This run uses the ASAP7 PDK with modified .lib files. The gates' delay, capacitance and power values were changed, so the results differ from those of the original ASAP7. The other PDK files (.lef, .gds, wire RC) are unchanged.

--- config.mk ---
export PLATFORM = asap7
export DESIGN_NAME = sync_burst_sched
export DESIGN_NICKNAME = d
export VERILOG_FILES = /design/src/rtl/sync_burst_sched.sv
export SDC_FILE = /design/constraint.sdc
export NUM_CORES = 1
export LEC_CHECK = 0
export ABC_AREA = 1
export BUFFER_PORTS_ARGS = -buffer_cell BUFx2_ASAP7_75t_R
export CORE_MARGIN = 1
export CORE_UTILIZATION = 45
export CORNER = TC
export CTS_CLUSTER_DIAMETER = 30
export DETAILED_ROUTE_END_ITERATION = 6
export GPL_ROUTABILITY_DRIVEN = 1
export PLACE_DENSITY = 0.7
export SLEW_MARGIN = 20
export SYNTH_ARGS = -nofsm -noshare
export SYNTH_HDL_FRONTEND = slang
export SYNTH_SLANG_ARGS = --single-unit
export TC_NLDM_LIB_FILES = /design/modified/asap7sc7p5t_AO_RVT_TT_nldm_211120.lib /design/modified/asap7sc7p5t_INVBUF_RVT_TT_nldm_220122.lib /design/modified/asap7sc7p5t_OA_RVT_TT_nldm_211120.lib /design/modified/asap7sc7p5t_SIMPLE_RVT_TT_nldm_211120.lib /design/modified/asap7sc7p5t_SEQ_RVT_TT_nldm_220123.lib
--- constraint.sdc ---
# times in ps, capacitances in fF
create_clock -name clk -period 405 [get_ports clk]
set_clock_uncertainty 10 [all_clocks]
set_input_delay 20.25 -clock clk [delete_from_list [all_inputs] [get_ports clk]]
set_output_delay 20.25 -clock clk [all_outputs]
set_load 2 [all_outputs]
--- src/rtl/sync_burst_sched.sv ---
// Round-robin arbiter granting NREQ requesters bursts of sync pulses from a shared generator.
// Optional RUN watchdog: define SYNC_BURST_SCHED_WDOG_EN.
module sync_burst_sched #(
    parameter int NREQ    = 4,
    parameter int BURST_W = 4,
    parameter int PERIOD  = 4
) (
    input  logic               clk,
    input  logic               rst_n,
    input  logic               en,
    input  logic [NREQ-1:0]    req,
    input  logic [BURST_W-1:0] burst_len,
    input  logic               sync_in,
    output logic               start,
    output logic [NREQ-1:0]    grant,
    output logic               busy,
    output logic               done,
    output logic               err
);

    localparam int PTR_W = $clog2(NREQ);

    if (NREQ < 2 || NREQ > 8 || BURST_W < 1 || PERIOD < 1) begin : g_param_check
        $error("sync_burst_sched: parameter out of range");
    end

    typedef enum logic [1:0] {S_IDLE, S_START, S_RUN, S_DONE} state_t;

    state_t             r_state, w_next;
    logic [NREQ-1:0]    r_grant, w_grant_nxt;
    logic [PTR_W-1:0]   r_rr_ptr, w_ptr_nxt;
    logic [BURST_W-1:0] r_cnt, w_cnt_nxt;
    logic [PTR_W-1:0]   w_win;
    logic               w_found;
    int unsigned        w_idx;

`ifdef SYNC_BURST_SCHED_WDOG_EN
    localparam int WDOG_LIM = 2 * PERIOD;
    localparam int WDOG_W   = $clog2(WDOG_LIM + 1);
    logic [WDOG_W-1:0]  r_wdog, w_wdog_nxt;
    logic               r_wdog_hit, w_hit_nxt;
`endif

    // Round-robin scan: first set request at or above rr_ptr, wrapping.
    always_comb begin
        w_found = 1'b0;
        w_win   = '0;
        w_idx   = 0;
        for (int unsigned i = 0; i < NREQ; i++) begin
            w_idx = (32'(r_rr_ptr) + i) % NREQ;
            if (!w_found && req[w_idx[PTR_W-1:0]]) begin
                w_found = 1'b1;
                w_win   = w_idx[PTR_W-1:0];
            end
        end
    end

    always_comb begin
        w_next      = r_state;
        w_grant_nxt = r_grant;
        w_ptr_nxt   = r_rr_ptr;
        w_cnt_nxt   = r_cnt;
        start       = 1'b0;
        done        = 1'b0;
        err         = 1'b0;
`ifdef SYNC_BURST_SCHED_WDOG_EN
        w_wdog_nxt  = r_wdog;
        w_hit_nxt   = r_wdog_hit;
`endif
        case (r_state)
            S_IDLE: begin
                if (w_found) begin
                    w_grant_nxt = NREQ'(1) << w_win;
                    w_cnt_nxt   = burst_len;
                    w_ptr_nxt   = (w_win == PTR_W'(NREQ - 1)) ? '0 : w_win + 1'b1;
                    w_next      = (burst_len == '0) ? S_DONE : S_START;
                end
            end
            S_START: begin
                start  = en;
                w_next = S_RUN;
`ifdef SYNC_BURST_SCHED_WDOG_EN
                w_wdog_nxt = '0;
`endif
                if (sync_in) begin
                    w_cnt_nxt = r_cnt - 1'b1;
                    if (r_cnt == BURST_W'(1)) w_next = S_DONE;
                end
            end
            S_RUN: begin
                if (sync_in) begin
                    w_cnt_nxt = r_cnt - 1'b1;
                    if (r_cnt == BURST_W'(1)) w_next = S_DONE;
`ifdef SYNC_BURST_SCHED_WDOG_EN
                    w_wdog_nxt = '0;
                end else if (r_wdog == WDOG_W'(WDOG_LIM - 1)) begin
                    w_next    = S_DONE;
                    w_hit_nxt = 1'b1;
                end else begin
                    w_wdog_nxt = r_wdog + 1'b1;
`endif
                end
            end
            S_DONE: begin
                done        = en;
`ifdef SYNC_BURST_SCHED_WDOG_EN
                err         = en & r_wdog_hit;
                w_hit_nxt   = 1'b0;
`endif
                w_grant_nxt = '0;
                w_next      = S_IDLE;
            end
            default: w_next = S_IDLE;
        endcase
    end

    always_ff @(posedge clk or negedge rst_n) begin
        if (!rst_n) begin
            r_state    <= S_IDLE;
            r_grant    <= '0;
            r_rr_ptr   <= '0;
            r_cnt      <= '0;
`ifdef SYNC_BURST_SCHED_WDOG_EN
            r_wdog     <= '0;
            r_wdog_hit <= 1'b0;
`endif
        end else if (en) begin
            r_state    <= w_next;
            r_grant    <= w_grant_nxt;
            r_rr_ptr   <= w_ptr_nxt;
            r_cnt      <= w_cnt_nxt;
`ifdef SYNC_BURST_SCHED_WDOG_EN
            r_wdog     <= w_wdog_nxt;
            r_wdog_hit <= w_hit_nxt;
`endif
        end
    end

    assign grant = r_grant;
    assign busy  = (r_state != S_IDLE);

endmodule

--- asap7_excerpts/config.mk ---
# From asap7/config.mk (excerpt)
# The design's config.mk overrides what is set with ?=.
export DONT_USE_CELLS          = *x1p*_ASAP7* *xp*_ASAP7*
export DONT_USE_CELLS          += SDF* ICG*
export MIN_ROUTING_LAYER       ?= M2
export MIN_CLK_ROUTING_LAYER   ?= M4
export MAX_ROUTING_LAYER       ?= M7
--- asap7_excerpts/tech.lef ---
# From asap7/lef/asap7_tech_1x_201209.lef (excerpt)
LAYER M2
  TYPE ROUTING ;
  DIRECTION HORIZONTAL ;
  WIDTH 0.018 ;
  PITCH 0.045 0.036 ;
END M2
LAYER M3
  TYPE ROUTING ;
  DIRECTION VERTICAL ;
  PITCH 0.036 ;
  WIDTH 0.018 ;
END M3
LAYER M4
  TYPE ROUTING ;
  DIRECTION HORIZONTAL ;
  PITCH 0.048 ;
  WIDTH 0.024 ;
END M4
LAYER M5
  TYPE ROUTING ;
  DIRECTION VERTICAL ;
  PITCH 0.048 ;
  WIDTH 0.024 ;
END M5
LAYER M6
  TYPE ROUTING ;
  DIRECTION HORIZONTAL ;
  PITCH 0.064 ;
  WIDTH 0.032 ;
END M6
LAYER M7
  TYPE ROUTING ;
  DIRECTION VERTICAL ;
  PITCH 0.064 ;
  WIDTH 0.032 ;
  TYPE ROUTING ;
  DIRECTION VERTICAL ;
END M7
# From asap7/lef/asap7sc7p5t_28_R_1x_220121a.lef (excerpt)
SITE asap7sc7p5t
  CLASS CORE ;
  SIZE 0.054 BY 0.270 ;
END asap7sc7p5t
--- asap7_excerpts/setRC.tcl ---
# From asap7/setRC.tcl (excerpt)
# kohm/um and fF/um, for estimates until the routed wires are extracted.
set_layer_rc -layer M2 -resistance 4.62311E-02 -capacitance 1.84542E-01
set_layer_rc -layer M3 -resistance 3.63251E-02 -capacitance 1.53955E-01
set_layer_rc -layer M4 -resistance 2.03083E-02 -capacitance 1.89434E-01
set_layer_rc -layer M5 -resistance 1.93005E-02 -capacitance 1.71593E-01
set_layer_rc -layer M6 -resistance 1.18619E-02 -capacitance 1.76146E-01
set_layer_rc -layer M7 -resistance 1.25311E-02 -capacitance 1.47030E-01
set_wire_rc -signal -resistance 3.23151E-02 -capacitance 1.73323E-01
set_wire_rc -clock -resistance 5.13971E-02 -capacitance 1.44549E-01
--- asap7_excerpts/modified/cells.lib ---
/* Modified .lib (not the original ASAP7 values) */
/* An excerpt, not the whole library; the values are the modified ones that the flow read. It holds,
   for a selection of cell families, the type with the most total area after synthesis (run 1). Some
   cells of the worst setup path after layout (run 1) are included. Delay tables are given for some
   arcs of that path, cut to the rows and columns near its slews and loads. Where several tables fit
   an arc's edges, the slowest sets its delay; tables that set no delay on this path are left out.
   Further tables are examples, with their first few index points only. Units and nominal
   conditions, the same in each file, are given once. Everything else is left out. */
/* /design/modified/asap7sc7p5t_AO_RVT_TT_nldm_211120.lib (modified) */
library (asap7sc7p5t_AO_RVT_TT_nldm_211120) {
  delay_model : table_lookup;
  capacitive_load_unit (1,ff);
  leakage_power_unit : "1pW";
  time_unit : "1ps";
  voltage_unit : "1V";
  nom_voltage : 0.7;
  lu_table_template (delay_template_7x7_x1) {
    variable_1 : input_net_transition;
    variable_2 : total_output_net_capacitance;
  }
  power_lut_template (power_template_7x7_x1) {
    variable_1 : input_transition_time;
    variable_2 : total_output_net_capacitance;
  }
  cell (AO21x2_ASAP7_75t_R) {
    area : 0.10206;
    pin (Y) {
      direction : output;
      function : "(A1 * A2) + (B)";
      timing () {
        related_pin : "B";
        timing_sense : positive_unate;
        timing_type : combinational;
        when : "(!A1 * A2)";
        cell_rise (delay_template_7x7_x1) {
          index_1 ("10, 20");
          index_2 ("1.44, 2.88");
          values ( \
            "18.6687, 22.1937", \
            "22.1412, 25.6379" \
          );
        }
      }
    }
    pin (A1) {
      direction : input;
      capacitance : 0.595283;
      rise_capacitance : 0.595283;
      fall_capacitance : 0.58718;
    }
    pin (A2) {
      direction : input;
      capacitance : 0.611826;
      rise_capacitance : 0.611826;
      fall_capacitance : 0.611396;
    }
    pin (B) {
      direction : input;
      capacitance : 0.612517;
      rise_capacitance : 0.60477;
      fall_capacitance : 0.612517;
    }
  }
  cell (AOI21x1_ASAP7_75t_R) {
    area : 0.11664;
    leakage_power () {
      value : 111.724;
    }
    pin (Y) {
      direction : output;
      function : "(!A1 * !B) + (!A2 * !B)";
      internal_power () {
        related_pin : "B";
        when : "(!A1 * !A2)";
        rise_power (power_template_7x7_x1) {
          index_1 ("5, 10");
          index_2 ("0.36, 0.72, 1.44");
          values ( \
            "0.195316, 0.198355, 0.202063", \
            "0.190892, 0.194672, 0.198092" \
          );
        }
      }
    }
    pin (A1) {
      direction : input;
      capacitance : 1.1904;
      rise_capacitance : 1.17575;
      fall_capacitance : 1.1904;
    }
    pin (A2) {
      direction : input;
      capacitance : 1.03072;
      rise_capacitance : 1.03072;
      fall_capacitance : 1.02984;
    }
    pin (B) {
      direction : input;
      capacitance : 1.21378;
      rise_capacitance : 1.21378;
      fall_capacitance : 1.21167;
    }
  }
}
/* /design/modified/asap7sc7p5t_INVBUF_RVT_TT_nldm_220122.lib (modified) */
library (asap7sc7p5t_INVBUF_RVT_TT_nldm_211120) {
  lu_table_template (delay_template_7x7_x1) {
    variable_1 : input_net_transition;
    variable_2 : total_output_net_capacitance;
  }
  cell (BUFx12f_ASAP7_75t_R) {
    area : 0.26244;
    leakage_power () {
      value : 777.618;
    }
    pin (Y) {
      direction : output;
      function : "A";
    }
    pin (A) {
      direction : input;
      capacitance : 2.69431;
      rise_capacitance : 2.69431;
      fall_capacitance : 2.69262;
    }
  }
  cell (BUFx6f_ASAP7_75t_R) {
    area : 0.1458;
    pin (Y) {
      direction : output;
      function : "A";
      timing () {
        related_pin : "A";
        timing_sense : positive_unate;
        timing_type : combinational;
        cell_fall (delay_template_7x7_x1) {
          index_1 ("40, 80, 160");
          index_2 ("11.52, 23.04");
          values ( \
            "41.8762, 50.3269", \
            "52.7184, 61.3879", \
            "67.6211, 76.6833" \
          );
        }
      }
    }
    pin (A) {
      direction : input;
      capacitance : 1.3833;
      rise_capacitance : 1.38194;
      fall_capacitance : 1.3833;
    }
  }
  cell (INVx1_ASAP7_75t_R) {
    area : 0.04374;
    leakage_power () {
      value : 51.6704;
    }
    pin (Y) {
      direction : output;
      function : "!A";
      timing () {
        related_pin : "A";
        timing_sense : negative_unate;
        timing_type : combinational;
        cell_rise (delay_template_7x7_x1) {
          index_1 ("5, 10");
          index_2 ("0.72, 1.44");
          values ( \
            "13.6071, 19.3873", \
            "17.1377, 22.8833" \
          );
        }
      }
    }
    pin (A) {
      direction : input;
      capacitance : 0.502142;
      rise_capacitance : 0.502142;
      fall_capacitance : 0.501914;
    }
  }
}
/* /design/modified/asap7sc7p5t_OA_RVT_TT_nldm_211120.lib (modified) */
library (asap7sc7p5t_OA_RVT_TT_nldm_211120) {
  lu_table_template (delay_template_7x7_x1) {
    variable_1 : input_net_transition;
    variable_2 : total_output_net_capacitance;
  }
  cell (OA21x2_ASAP7_75t_R) {
    area : 0.10206;
    leakage_power () {
      value : 176.044;
    }
    pin (Y) {
      direction : output;
      function : "(A1 * B) + (A2 * B)";
      timing () {
        related_pin : "A1";
        timing_sense : positive_unate;
        timing_type : combinational;
        cell_rise (delay_template_7x7_x1) {
          index_1 ("20, 40, 80");
          index_2 ("1.44, 2.88");
          values ( \
            "46.2765, 52.7554", \
            "56.2431, 62.8621", \
            "69.9743, 76.7713" \
          );
        }
      }
    }
    pin (A1) {
      direction : input;
      capacitance : 0.471481;
      rise_capacitance : 0.465073;
      fall_capacitance : 0.471481;
    }
    pin (A2) {
      direction : input;
      capacitance : 0.497157;
      rise_capacitance : 0.496335;
      fall_capacitance : 0.497157;
    }
    pin (B) {
      direction : input;
      capacitance : 0.486756;
      rise_capacitance : 0.486756;
      fall_capacitance : 0.480344;
    }
  }
}
/* /design/modified/asap7sc7p5t_SIMPLE_RVT_TT_nldm_211120.lib (modified) */
library (asap7sc7p5t_SIMPLE_RVT_TT_nldm_211120) {
  lu_table_template (delay_template_7x7_x1) {
    variable_1 : input_net_transition;
    variable_2 : total_output_net_capacitance;
  }
  power_lut_template (power_template_7x7_x1) {
    variable_1 : input_transition_time;
    variable_2 : total_output_net_capacitance;
  }
  cell (AND2x2_ASAP7_75t_R) {
    area : 0.08748;
    leakage_power () {
      value : 106.348;
    }
    pin (Y) {
      direction : output;
      function : "(A * B)";
      timing () {
        related_pin : "A";
        timing_sense : positive_unate;
        timing_type : combinational;
        cell_fall (delay_template_7x7_x1) {
          index_1 ("20, 40, 80");
          index_2 ("1.44, 2.88, 5.76");
          values ( \
            "44.4843, 49.9301, 59.1649", \
            "56.1054, 61.708, 71.0336", \
            "73.5168, 79.5328, 89.3167" \
          );
        }
      }
    }
    pin (A) {
      direction : input;
      capacitance : 0.550992;
      rise_capacitance : 0.550992;
      fall_capacitance : 0.535917;
    }
    pin (B) {
      direction : input;
      capacitance : 0.600007;
      rise_capacitance : 0.599668;
      fall_capacitance : 0.600007;
    }
  }
  cell (NAND2x1_ASAP7_75t_R) {
    area : 0.08748;
    leakage_power () {
      value : 83.9367;
    }
    pin (Y) {
      direction : output;
      function : "(!A) + (!B)";
      timing () {
        related_pin : "A";
        timing_sense : negative_unate;
        timing_type : combinational;
        cell_rise (delay_template_7x7_x1) {
          index_1 ("5, 10");
          index_2 ("0.72, 1.44");
          values ( \
            "17.1222, 22.0131", \
            "19.9526, 25.0041" \
          );
        }
      }
    }
    pin (A) {
      direction : input;
      capacitance : 1.13871;
      rise_capacitance : 1.13871;
      fall_capacitance : 1.09707;
    }
    pin (B) {
      direction : input;
      capacitance : 1.13888;
      rise_capacitance : 1.13717;
      fall_capacitance : 1.13888;
    }
  }
  cell (NOR2x2_ASAP7_75t_R) {
    area : 0.1458;
    leakage_power () {
      value : 126.377;
    }
    pin (Y) {
      direction : output;
      function : "(!A * !B)";
      timing () {
        related_pin : "A";
        timing_sense : negative_unate;
        timing_type : combinational;
        cell_rise (delay_template_7x7_x1) {
          index_1 ("5, 10, 20");
          index_2 ("1.44, 2.88, 5.76");
          values ( \
            "18.284, 23.8917, 34.9247", \
            "21.2079, 26.8519, 37.94", \
            "25.82, 32.1241, 43.2959" \
          );
        }
      }
      internal_power () {
        related_pin : "B";
        rise_power (power_template_7x7_x1) {
          index_1 ("5, 10");
          index_2 ("1.44, 2.88, 5.76");
          values ( \
            "0.487779, 0.494258, 0.502494", \
            "0.47616, 0.487603, 0.498165" \
          );
        }
      }
    }
    pin (A) {
      direction : input;
      capacitance : 1.66048;
      rise_capacitance : 1.60187;
      fall_capacitance : 1.66048;
    }
    pin (B) {
      direction : input;
      capacitance : 1.76371;
      rise_capacitance : 1.76371;
      fall_capacitance : 1.75743;
    }
  }
  cell (OR3x1_ASAP7_75t_R) {
    area : 0.08748;
    leakage_power () {
      value : 85.9443;
    }
    pin (Y) {
      direction : output;
      function : "(A) + (B) + (C)";
      timing () {
        related_pin : "A";
        timing_sense : positive_unate;
        timing_type : combinational;
        cell_rise (delay_template_7x7_x1) {
          index_1 ("5, 10, 20");
          index_2 ("0.72, 1.44, 2.88");
          values ( \
            "16.2317, 19.9653, 27.0605", \
            "18.2761, 22.0026, 29.109", \
            "21.7836, 25.5191, 32.6333" \
          );
        }
      }
    }
    pin (A) {
      direction : input;
      capacitance : 0.585594;
      rise_capacitance : 0.585594;
      fall_capacitance : 0.583518;
    }
    pin (B) {
      direction : input;
      capacitance : 0.547531;
      rise_capacitance : 0.536326;
      fall_capacitance : 0.547531;
    }
    pin (C) {
      direction : input;
      capacitance : 0.547815;
      rise_capacitance : 0.535563;
      fall_capacitance : 0.547815;
    }
  }
  cell (TIEHIx1_ASAP7_75t_R) {
    area : 0.04374;
    leakage_power () {
      value : 0.692698;
    }
    pin (H) {
      direction : output;
      function : "1";
    }
  }
  cell (XOR2x2_ASAP7_75t_R) {
    area : 0.16038;
    leakage_power () {
      value : 244.081;
    }
    pin (Y) {
      direction : output;
      function : "(A * !B) + (!A * B)";
      timing () {
        related_pin : "A";
        timing_sense : positive_unate;
        timing_type : combinational;
        when : "!B";
        cell_rise (delay_template_7x7_x1) {
          index_1 ("5, 10, 20");
          index_2 ("1.44, 2.88");
          values ( \
            "32.9242, 38.508", \
            "34.6483, 40.2283", \
            "37.8453, 43.3993" \
          );
        }
      }
    }
    pin (A) {
      direction : input;
      capacitance : 1.0958;
      rise_capacitance : 0.998585;
      fall_capacitance : 1.0958;
    }
    pin (B) {
      direction : input;
      capacitance : 1.15672;
      rise_capacitance : 1.15672;
      fall_capacitance : 1.14756;
    }
  }
}
/* /design/modified/asap7sc7p5t_SEQ_RVT_TT_nldm_220123.lib (modified) */
library (asap7sc7p5t_SEQ_RVT_TT_nldm_220123) {
  lu_table_template (delay_template_7x7) {
    variable_1 : input_net_transition;
    variable_2 : total_output_net_capacitance;
  }
  power_lut_template (passive_power_template_7x1) {
    variable_1 : input_transition_time;
  }
  cell (DFFASRHQNx1_ASAP7_75t_R) {
    area : 0.37908;
    leakage_power () {
      value : 331.838;
    }
    pin (QN) {
      direction : output;
      function : "IQN";
      timing () {
        related_pin : "CLK";
        timing_sense : non_unate;
        timing_type : rising_edge;
        cell_fall (delay_template_7x7) {
          index_1 ("10, 20, 40");
          index_2 ("0.72, 1.44, 2.88");
          values ( \
            "78.3403, 86.794, 99.9708", \
            "83.2085, 91.6645, 104.844", \
            "91.4126, 99.8788, 113.062" \
          );
        }
      }
    }
    pin (CLK) {
      direction : input;
      capacitance : 0.398093;
      rise_capacitance : 0.398093;
      fall_capacitance : 0.396543;
      internal_power () {
        when : "(!D * !RESETN * !SETN * !QN)";
        rise_power (passive_power_template_7x1) {
          index_1 ("5, 10, 20");
          values ( \
            "0.210941, 0.208645, 0.20479" \
          );
        }
      }
    }
    pin (D) {
      direction : input;
      capacitance : 0.483044;
      rise_capacitance : 0.483044;
      fall_capacitance : 0.480529;
    }
    pin (RESETN) {
      direction : input;
      capacitance : 0.636219;
      rise_capacitance : 0.636219;
      fall_capacitance : 0.634099;
    }
    pin (SETN) {
      direction : input;
      capacitance : 0.928327;
      rise_capacitance : 0.926426;
      fall_capacitance : 0.928327;
    }
    ff (IQN,IQNN) {
      clear : "!SETN";
      clocked_on : "CLK";
      next_state : "!D";
      preset : "!RESETN";
    }
  }
}
Results with the modified .lib:
Cells and area after synthesis (run 1), for the excerpt's cell types
{"lib_cell": "DFFASRHQNx1", "count": 12, "area_um2": 4.549}
{"lib_cell": "AOI21x1", "count": 13, "area_um2": 1.516}
{"lib_cell": "NOR2x2", "count": 7, "area_um2": 1.021}
{"lib_cell": "NAND2x1", "count": 9, "area_um2": 0.787}
{"lib_cell": "AO21x2", "count": 7, "area_um2": 0.714}
{"lib_cell": "INVx1", "count": 15, "area_um2": 0.656}
{"lib_cell": "BUFx12f", "count": 2, "area_um2": 0.525}
{"lib_cell": "AND2x2", "count": 5, "area_um2": 0.437}
{"lib_cell": "OA21x2", "count": 4, "area_um2": 0.408}
{"lib_cell": "XOR2x2", "count": 2, "area_um2": 0.321}
{"lib_cell": "OR3x1", "count": 2, "area_um2": 0.175}
{"lib_cell": "TIEHIx1", "count": 1, "area_um2": 0.044}
{"lib_cell": "other types (20)", "count": 51, "area_um2": 5.584}
{"lib_cell": "total", "count": 130, "area_um2": 16.738}

Cell delays on the worst setup path of the routed design (run 1)
Extracted parasitics: loads include the wires, and delays are computed at the effective capacitance, not at the whole load.
{"block": "layout_path_start", "path_type": "flip-flop to flip-flop", "launch_clk_at_ps": 53.8}
{"lib_cell": "DFFASRHQNx1", "pins": "CLK->QN", "edges": "rise->fall", "wire_delay_in_ps": 0.0, "input_transition_ps": 29.9, "load_fF": 2.43, "arc_delay_ps": 104.7}
{"lib_cell": "BUFx6f", "pins": "A->Y", "edges": "fall->fall", "wire_delay_in_ps": 0.2, "input_transition_ps": 51.5, "load_fF": 12.52, "arc_delay_ps": 45.1}
{"lib_cell": "AND2x2", "pins": "A->Y", "edges": "fall->fall", "wire_delay_in_ps": 0.5, "input_transition_ps": 26.3, "load_fF": 1.23, "arc_delay_ps": 47.3}
{"lib_cell": "AOI21x1", "pins": "B->Y", "edges": "fall->rise", "wire_delay_in_ps": 0.0, "input_transition_ps": 16.6, "load_fF": 2.93, "arc_delay_ps": 24.2}
{"lib_cell": "AND2x2", "pins": "A->Y", "edges": "rise->rise", "wire_delay_in_ps": 0.2, "input_transition_ps": 35.3, "load_fF": 2.02, "arc_delay_ps": 48.2}
{"lib_cell": "AO31x2", "pins": "A1->Y", "edges": "rise->rise", "wire_delay_in_ps": 0.2, "input_transition_ps": 26.2, "load_fF": 2.05, "arc_delay_ps": 29.9}
{"lib_cell": "BUFx3", "pins": "A->Y", "edges": "rise->rise", "wire_delay_in_ps": 0.1, "input_transition_ps": 17.8, "load_fF": 5.42, "arc_delay_ps": 32.0}
{"lib_cell": "OA21x2", "pins": "A1->Y", "edges": "rise->rise", "wire_delay_in_ps": 0.2, "input_transition_ps": 25.6, "load_fF": 0.68, "arc_delay_ps": 45.6}
{"lib_cell": "AO21x2", "pins": "B->Y", "edges": "rise->rise", "wire_delay_in_ps": 0.0, "input_transition_ps": 18.2, "load_fF": 0.64, "arc_delay_ps": 19.5}
{"block": "layout_path_end", "arrival_time_ps": 451.9, "required_ps": 424.5, "slack_ps": -27.4}

Results with the modified .lib:
==> results.toml, run 1 <==
[outcome]
violations = "setup timing"
status = "finished, violations left"

[power]
ir_drop_mv = 3.564
switching_share = 0.5158
switchingPower_mw = 0.1702
p_per_area_mw_per_mm2 = 15250
p_comb_frac = 0.751
p_leak_nw = 14.87
power_mw = 0.3299
pwr-share-clk = 0.062
p_int_mw = 0.1597
power_frac_seq = 0.187

[hold_path]
worstHoldPathType = "primary input to asynchronous set/reset pin"

[sta]
tightest_slew_ps = 93.59
finalCritPeriodShare = 1.068
rsz0062_at_grt = "yes"
fmax_mhz = 2313
finalSetupViolations = 10
hold_viol = 0
slew_viol_final = 0
slew_headroom = 0.7075
period_needed_ps = 432.4
hold_ws_ps = 2.028
post-route-worst-setup-slack_ps = -27.43

[synthesis]
synth_area_leaders = "DFFASRHQNx1 (27%), AOI21x1 (9.1%), AO21x1 (7.3%)"
synthAdderAreaFrac = 0
ys_ff_latch = 12
async_flop_share = 1.000
synth_simple_gate_area_share = 0.2596
seq_area_frac_synth = 0.2718
synth_area_sq_um = 16.74
synth_comb_area_leader = "compound AO/OA/AOI/OAI gates"
yosysWarnings = 1
synth_compound_area_frac = 0.3240
synth_top_area_frac = 0.2718
synth_xor_area_frac = 0.03920
syn_area_per_cell_sq_um = 0.1288
synth_ff_type = "DFFASRHQNx1"
synth_area_leader_cell = "DFFASRHQNx1"
synth.distinct_cells = 32
synthCells = 130

[global_route]
grt_pass1_vias = 1208
overflow = 0
grt_max_degree = 13
grt_pass1_wl_microns = 516
grt_use_total = 0.05966

[place]
io_buffers = 18
routabilityCongestion = 0.5014
dpl.hpwl_microns = 248.4
place_ws_ps = -36.38
dp_cells = 214

[route]
ant_nets = 0
drtPass1Iterations = 3
wl_m3_microns = 142
wl_m4_microns = 22
wl_m2_microns = 118
via_per_inst = 5.447
vias = 1231
wl_per_cell_microns = 1.305
totalWireLength_microns = 295
drc = 0
initialDrtViolationCount = 19

[floorplanning]
num_rows = 22
dieHeight_microns = 8.098
die_w_microns = 8.098
start_util = 0.4659
core_sq_um = 35.93
io_pins = 20
die-area_sq_um = 65.58

[setup_path]
crit_path_end_kind = "register"
cp_data_required_time_ps = 424
crit-reg2reg-launch = "r_rr_ptr[0]"
crit_fanout = 7
startpoint_type = "register"
crit_arrival_ps = 452
timing.rr.end = "grant[2]"
rr_worst_depth = 8
r2r_setup_slack_ps = -27
critPathKind = "register to register"

[clock_tree]
cts_buffers = 3
cts_htree_levels = 1
cts_tree = "done"
clock-sinks = 12
ctsLongestPathBuffers = 2
clk_pin_slew_ps = 30
cts_root_buf = "BUFx2"
clk_latency_ps = 54

[cells_and_area]
final_layout_size_suffix_gt1_frac = 0.4396
fillers = 224
nNetsFinal = 195
final_common_cell = "BUFx2"
antenna_cells = 0
final_cell_mix = "BUFx2 (25), BUFx3 (16), INVx1 (15), AOI21x1 (13), AO21x1 (13)"
finalNonFillerCells = 226
area_delta_synth_final_pct = 29.27

[job]
maxCapViolCount = 0
per-stage QoR:
step | area, sq um | util | setup TNS (ps)
after CTS | 21.64 | 0.6023 | -212.2
after detailed placement | 20.54 | 0.5718 | -218.1
final | 21.64 | 0.6023 | -214.7
after global placement | 20.54 | 0.5718 | -149.3
after global routing | 21.64 | 0.6023 | -402.2
after floorplan | 17.20 | - | -27.21
logic make-up (layout without fill, tap and decap cells):
family                 Yosys count  in the layout
AO/OA/AOI/OAI                   47             47
AND/OR/NAND/NOR                 43             43
buffers and inverters           22             63
flip-flops                      12             12
XOR/XNOR                         4              4
other                            2             13
cell type report:
cell class                      instances  area, sq um  area share
Sequential cell                        12        4.549      0.2102
Inverter                               18       0.9623     0.04447
Multi-Input combinational cell         94        10.50      0.4852
Tie cell                               13       0.5686     0.02628
Clock buffer                            4       0.3353     0.01550
Tap cell                               44        1.283     0.05930
Timing Repair Buffer                   41        3.441      0.1590
sequential cells by signal, summed over array words and instances, names as in the netlist:
name      count
grant         4
r_cnt         4
r_rr_ptr      2
r_state       2
cells in the mapped netlist (2+ instances only):
master	count
AOI21x1	13
AND3x1	5
NOR2x1	10
BUFx12f	2
AND2x2	5
INVx1	15
DFFASRHQNx1	12
NOR2x2	7
AO21x1	14
AOI211x1	6
OR3x1	2
XOR2x2	2
AO21x2	7
OA21x2	4
NAND2x1	9
critical path, cell delays in order (launching register included):
cell	delay, ps
DFFASRHQNx1	105
BUFx6f	45
AND2x2	47
AOI21x1	24
AND2x2	48
AO31x2	30
BUFx3	32
OA21x2	46
AO21x2	20
routing by layer:
layer  track usage  part of all wire
M2          0.1301              0.40
M3          0.1221              0.48
M4         0.01998             0.075
M5         0.01835             0.041
M6               0                 0
M7               0                 0
power groups by stage:
stage | clock, mW | sequential [mW] | combinational (mW)
final | 0.0205 | 0.0616 | 0.248
after global routing | 0.0219 | 0.0631 | 0.261
after floorplan | 0 | 0.0598 | 0.206
after CTS | 0.0207 | 0.0616 | 0.249
after global placement | 0 | 0.0616 | 0.235
after detailed placement | 0 | 0.0620 | 0.239
what timing repair did:
action	in CTS	in global routing
endpoints found under the setup margin	12	12
hold buffers	4	0
setup buffers	3	0
hold endpoints to repair	13	0
pin swaps	8	3
gates cloned	1	0
gates resized for setup	4	0
worst max-delay path by stage:
stage                start     endpoint  slack (ps)
3_5_place_dp   r_rr_ptr[0]  r_rr_ptr[1]         -36
2_1_floorplan  r_rr_ptr[0]     r_cnt[0]          -6
4_1_cts        r_rr_ptr[0]     grant[2]         -29
3_3_place_gp   r_rr_ptr[0]  r_rr_ptr[1]         -26
6_report       r_rr_ptr[0]     grant[2]         -27
5_1_grt        r_rr_ptr[0]  r_rr_ptr[1]         -45
(Power assumes the default switching activity.)
==> run 2, diff against run 1 <==
--- a/config.mk
+++ b/config.mk
@@ -13,6 +13,7 @@
 export CTS_CLUSTER_DIAMETER = 30
 export DETAILED_ROUTE_END_ITERATION = 6
 export GPL_ROUTABILITY_DRIVEN = 1
+export GPL_TIMING_DRIVEN = 1
 export PLACE_DENSITY = 0.7
 export SLEW_MARGIN = 20
 export SYNTH_ARGS = -nofsm -noshare
==> constraint.sdc (replaced) <==
# times in ps, capacitances in fF
create_clock -name clk -period 405 [get_ports clk]
set_clock_uncertainty 10 [all_clocks]
set_input_delay 121.5 -clock clk [delete_from_list [all_inputs] [get_ports clk]]
set_output_delay 121.5 -clock clk [all_outputs]
set_load 2 [all_outputs]
Results with the modified .lib:
==> results.toml, run 2 (synthesized netlist as in run 1, its figures left out) <==
[route]
wl_m2_microns = 115
vias = 1213
wl_m4_microns = 21
wl_per_cell_microns = 1.247
wl_m3_microns = 133
ant_nets = 0
via_per_inst = 5.344
drc = 0
initialDrtViolationCount = 4
drtPass1Iterations = 2
totalWireLength_microns = 283

[cells_and_area]
nNetsFinal = 196
area_delta_synth_final_pct = 30.49
final_cell_mix = "BUFx3 (25), BUFx2 (18), INVx1 (14), AOI21x1 (13), AO21x1 (13)"
final_common_cell = "BUFx3"
finalNonFillerCells = 227
antenna_cells = 0
final_design_area_no_fill_sq_um = 21.84
final_layout_size_suffix_gt1_frac = 0.4481

[setup_path]
cp_data_required_time_ps = 425
cp_num_buf_inv = 2
crit_path_top_delay_cell = "DFFASRHQNx1"
cp-startpoint = "r_rr_ptr[0]"
crit_path_end_kind = "register"
worstPathCellList = "BUFx6f -> NOR2x2 -> AOI211x1 -> NOR2x2 -> NAND3x1 -> AOI21x1 -> INVx4 -> AO22x2"
critPathKind = "register to register"
crit-reg2reg-launch = "r_rr_ptr[0]"
rr_worst_depth = 8
timing.rr.end = "grant[1]"
r2r_setup_slack_ps = -31
startpoint_type = "register"
crit_fanout = 15
crit_arrival_ps = 455
cpMostUsedCell = "NOR2x2"
crit_family = "simple AND/OR/NAND/NOR gates"
cp.depth = 8
cpPeakStageDelay_ps = 92

[job]
maxCapViolCount = 0

[hold_path]
worstHoldPathType = "primary input to asynchronous set/reset pin"

[sta]
post-route-worst-setup-slack_ps = -30.56
finalCritPeriodShare = 1.075
slew_headroom = 0.7057
slew_viol_final = 0
finalSetupViolations = 15
tns_ps = -316.3
period_needed_ps = 435.6
hold_viol = 0
fmax_mhz = 2296
rsz0062_at_grt = "yes"
tightest_slew_ps = 94.18

[floorplanning]
start_util = 0.4659
die-area_sq_um = 65.58
io_pins = 20
die_w_microns = 8.098
core_sq_um = 35.93
num_rows = 22
dieHeight_microns = 8.098

[place]
dpl.hpwl_microns = 237.5
place_area_sq_um = 20.89
dp_cells = 218
io_buffers = 18
routabilityCongestion = 0.4963

[global_route]
overflow = 0
grt_max_degree = 16
grt_pass1_wl_microns = 499
grt_pass1_vias = 1265
grt_use_total = 0.05747

[clock_tree]
cts_buffers = 3
cts_root_buf = "BUFx2"
clk_pin_slew_ps = 27
cts_tree = "done"
ctsLongestPathBuffers = 2
clock-sinks = 12
hold_buffers = 0
clk_latency_ps = 52
cts_htree_levels = 1

[power]
p_per_area_mw_per_mm2 = 15080
ir_drop_mv = 3.746
p_leak_nw = 15.42

[outcome]
violations = "setup timing"
status = "finished, violations left"
-- run 2: how the worst max path moves through the flow --
stage,endpoint,slack (ps)
floorplan,r_cnt[0],-6
global placement,r_rr_ptr[1],-39
detailed placement,grant[2],-46
CTS,grant[1],-28
global route,r_rr_ptr[1],-46
finish,grant[1],-31
-- run 2: layer usage --
| metal | part of all wire | GRT usage |
|---|---|---|
| M7 | 0 | 0 |
| M2 | 0.41 | 0.1297 |
| M6 | 0 | 0 |
| M3 | 0.47 | 0.1115 |
| M5 | 0.046 | 0.02294 |
| M4 | 0.074 | 0.01748 |
-- run 2: per-stage QoR --
| step | util | total power [mW] | hold WS [ps] | setup slack (ps) |
|---|---|---|---|---|
| 2_1_floorplan | - | 0.2663 | 80.81 | -5.510 |
| 3_3_place_gp | 0.5816 | 0.2984 | 98.39 | -38.89 |
| 3_5_place_dp | 0.5816 | 0.3017 | 99.21 | -46.32 |
| 4_1_cts | 0.6080 | 0.3309 | 44.62 | -27.50 |
| 5_1_grt | 0.6080 | 0.3451 | 43.07 | -46.13 |
| 6_report | 0.6080 | 0.3295 | 44.88 | -30.56 |
-- run 2: layout make-up --
cell class | instances | area, sq um
inverters | 18 | 0.9769
tie cells | 13 | 0.5686
repair buffers | 42 | 3.572
multi-input cells | 94 | 10.56
well taps | 44 | 1.283
fillers | 210 | 14.08
clock buffers | 4 | 0.3353
flip-flops and latches | 12 | 4.549
-- run 2: power breakdown --
| part | total (mW) | switching (mW) | internal [mW] |
|---|---|---|---|
| registers | 0.0601 | 0.0159 | 0.0442 |
| clock network | 0.0200 | 0.0110 | 0.00894 |
| logic | 0.249 | 0.142 | 0.108 |
-- run 2: timing repair --
action	CTS	global route
setup endpoints to repair	15	15
pin swaps	7	1
setup buffers	5	0
gates resized for setup	6	0
hold endpoints to repair	0	0
==> run 3, diff against run 2 <==
--- a/config.mk
+++ b/config.mk
@@ -14,7 +14,7 @@
 export DETAILED_ROUTE_END_ITERATION = 6
 export GPL_ROUTABILITY_DRIVEN = 1
 export GPL_TIMING_DRIVEN = 1
-export PLACE_DENSITY = 0.7
+export PLACE_DENSITY = 0.67
 export SLEW_MARGIN = 20
 export SYNTH_ARGS = -nofsm -noshare
 export SYNTH_HDL_FRONTEND = slang
==> constraint.sdc (replaced) <==
# times in ps, capacitances in fF
create_clock -name clk -period 480 [get_ports clk]
set_clock_uncertainty 10 [all_clocks]
set_input_delay 144 -clock clk [delete_from_list [all_inputs] [get_ports clk]]
set_output_delay 144 -clock clk [all_outputs]
set_load 2 [all_outputs]
Results with the modified .lib:
==> results.toml, run 3 (synthesized netlist as in run 1, its figures left out) <==
[setup_path]
crit_arrival_ps = 316
startpoint_type = "register"
crit_fanout = 4
worstPathCellList = "NOR2x2 -> AND2x2 -> BUFx2"
crit_path_end_kind = "output pin"
cp_data_required_time_ps = 326
cpPeakStageDelay_ps = 117
crit_path_top_delay_cell = "DFFASRHQNx1"
r2r_setup_slack_ps = 26
critPathKind = "register to output pin"

[cells_and_area]
final_cell_mix = "BUFx2 (21), INVx1 (15), AO21x1 (14), AOI21x1 (13)"
final_layout_size_suffix_gt1_frac = 0.3941
nNetsFinal = 183
final_common_cell = "BUFx2"
antenna_cells = 0
area_delta_synth_final_pct = 22.91
utilization = 0.5726

[route]
totalWireLength_microns = 287
wl_per_cell_microns = 1.341
via_per_inst = 5.575
vias = 1193
drtPass1Iterations = 2
drc = 0
initialDrtViolationCount = 10
ant_nets = 0

[sta]
slew_viol_final = 0
finalCritPeriodShare = 0.9792
tightest_slew_ps = 92.00
fmax_mhz = 2128
finalSetupViolations = 0
period_needed_ps = 470.0
slew_headroom = 0.7125
post-route-worst-setup-slack_ps = 9.984
hold_viol = 0
tns_ps = 0

[global_route]
grt_max_degree = 19
use_m3 = 0.1163
grt_pass1_wl_microns = 492
busiest_layer = "M2"
gr-usage-m2 = 0.1213
overflow = 0
grt_use_m4 = 0.01748
grt_pass1_vias = 1150
grt_use_total = 0.05760

[place]
dpl.hpwl_microns = 242.6
place_ws_ps = -2.364
io_buffers = 18
routabilityCongestion = 0.4688

[power]
pwr-share-clk = 0.065
p_int_mw = 0.1260
p_per_area_mw_per_mm2 = 12900
p_leak_nw = 13.54
power_mw = 0.2653
power_frac_seq = 0.192
ir_drop_mv = 2.915
p_comb_frac = 0.743
switchingPower_mw = 0.1392
switching_share = 0.5248

[outcome]
status = "finished clean"

[clock_tree]
cts_root_buf = "BUFx2"
cts_htree_levels = 1
ctsLongestPathBuffers = 2
clk_pin_slew_ps = 28
cts_buffers = 3
clock-sinks = 12
clk_latency_ps = 52
hold_buffers = 0
cts_tree = "done"

[job]
maxCapViolCount = 0

[floorplanning]
die-area_sq_um = 65.58
dieHeight_microns = 8.098
die_w_microns = 8.098
io_pins = 20
start_util = 0.4659
core_sq_um = 35.93
num_rows = 22

[hold_path]
worstHoldPathType = "primary input to asynchronous set/reset pin"
==> run 3: critical path: cells and delay by family, from the launching register on <==
| family | cells | cell delay, ps |
|---|---|---|
| DFF | 1 | 117 |
| and+or+nand+nor | 2 | 116 |
| buffers and inverters | 1 | 30 |
==> run 3: path summary, 6_finish.rpt <==
kind | start | endpoint | depth (start not counted)
worst min register to register | grant[3] | grant[3] | 2
worst max register to register | r_rr_ptr[0] | grant[1] | 8
worst max-delay path | r_state[1] | done | 3
min in group clk | grant[3] | grant[3] | 2
worst min-delay path | rst_n | grant[1] | 1
max in group asynchronous | rst_n | r_state[0] | 1
==> run 3: routing by layer <==
metal  wire length (microns)  up-vias
M2                       111      651
M6                         0        0
M5                        14        0
M1                         -      499
M4                        16       12
M7                         0        -
M3                       146       31
==> run 3: cell type report <==
type / instances / area, sq um
Tap cell: 44 / 1.283
Multi-Input combinational cell: 94 / 10.54
Tie cell: 13 / 0.5686
Sequential cell: 12 / 4.549
Timing Repair Buffer: 29 / 2.333
Clock buffer: 4 / 0.3353
Fill cell: 191 / 15.35
Inverter: 18 / 0.9623
==> run 3: repair_timing <==
| item | in CTS | in global routing |
|---|---|---|
| endpoints found under the setup margin | 3 | 1 |
| pin swaps | 0 | 1 |
| resized for setup | 2 | 0 |
| setup buffers | 4 | 2 |
| gates cloned | 0 | 0 |
==> run 3: stage by stage <==
step	cells	hold slack (ps)	cell area (sq um)
6_report	214	66.77	20.57
5_1_grt	214	66.45	20.57
4_1_cts	212	67.52	20.40
3_5_place_dp	204	99.32	19.60
3_3_place_gp	204	98.03	19.60
2_1_floorplan	141	103.3	17.22
==> run 3: power by group through the flow <==
stage / sequential (mW) / clock, mW / combinational (mW)
after floorplan: 0.0511 / 0 / 0.174
after global placement: 0.0533 / 0 / 0.186
after detailed placement: 0.0535 / 0 / 0.188
after CTS: 0.0509 / 0.0171 / 0.196
after global routing: 0.0519 / 0.0179 / 0.208
final: 0.0508 / 0.0172 / 0.197
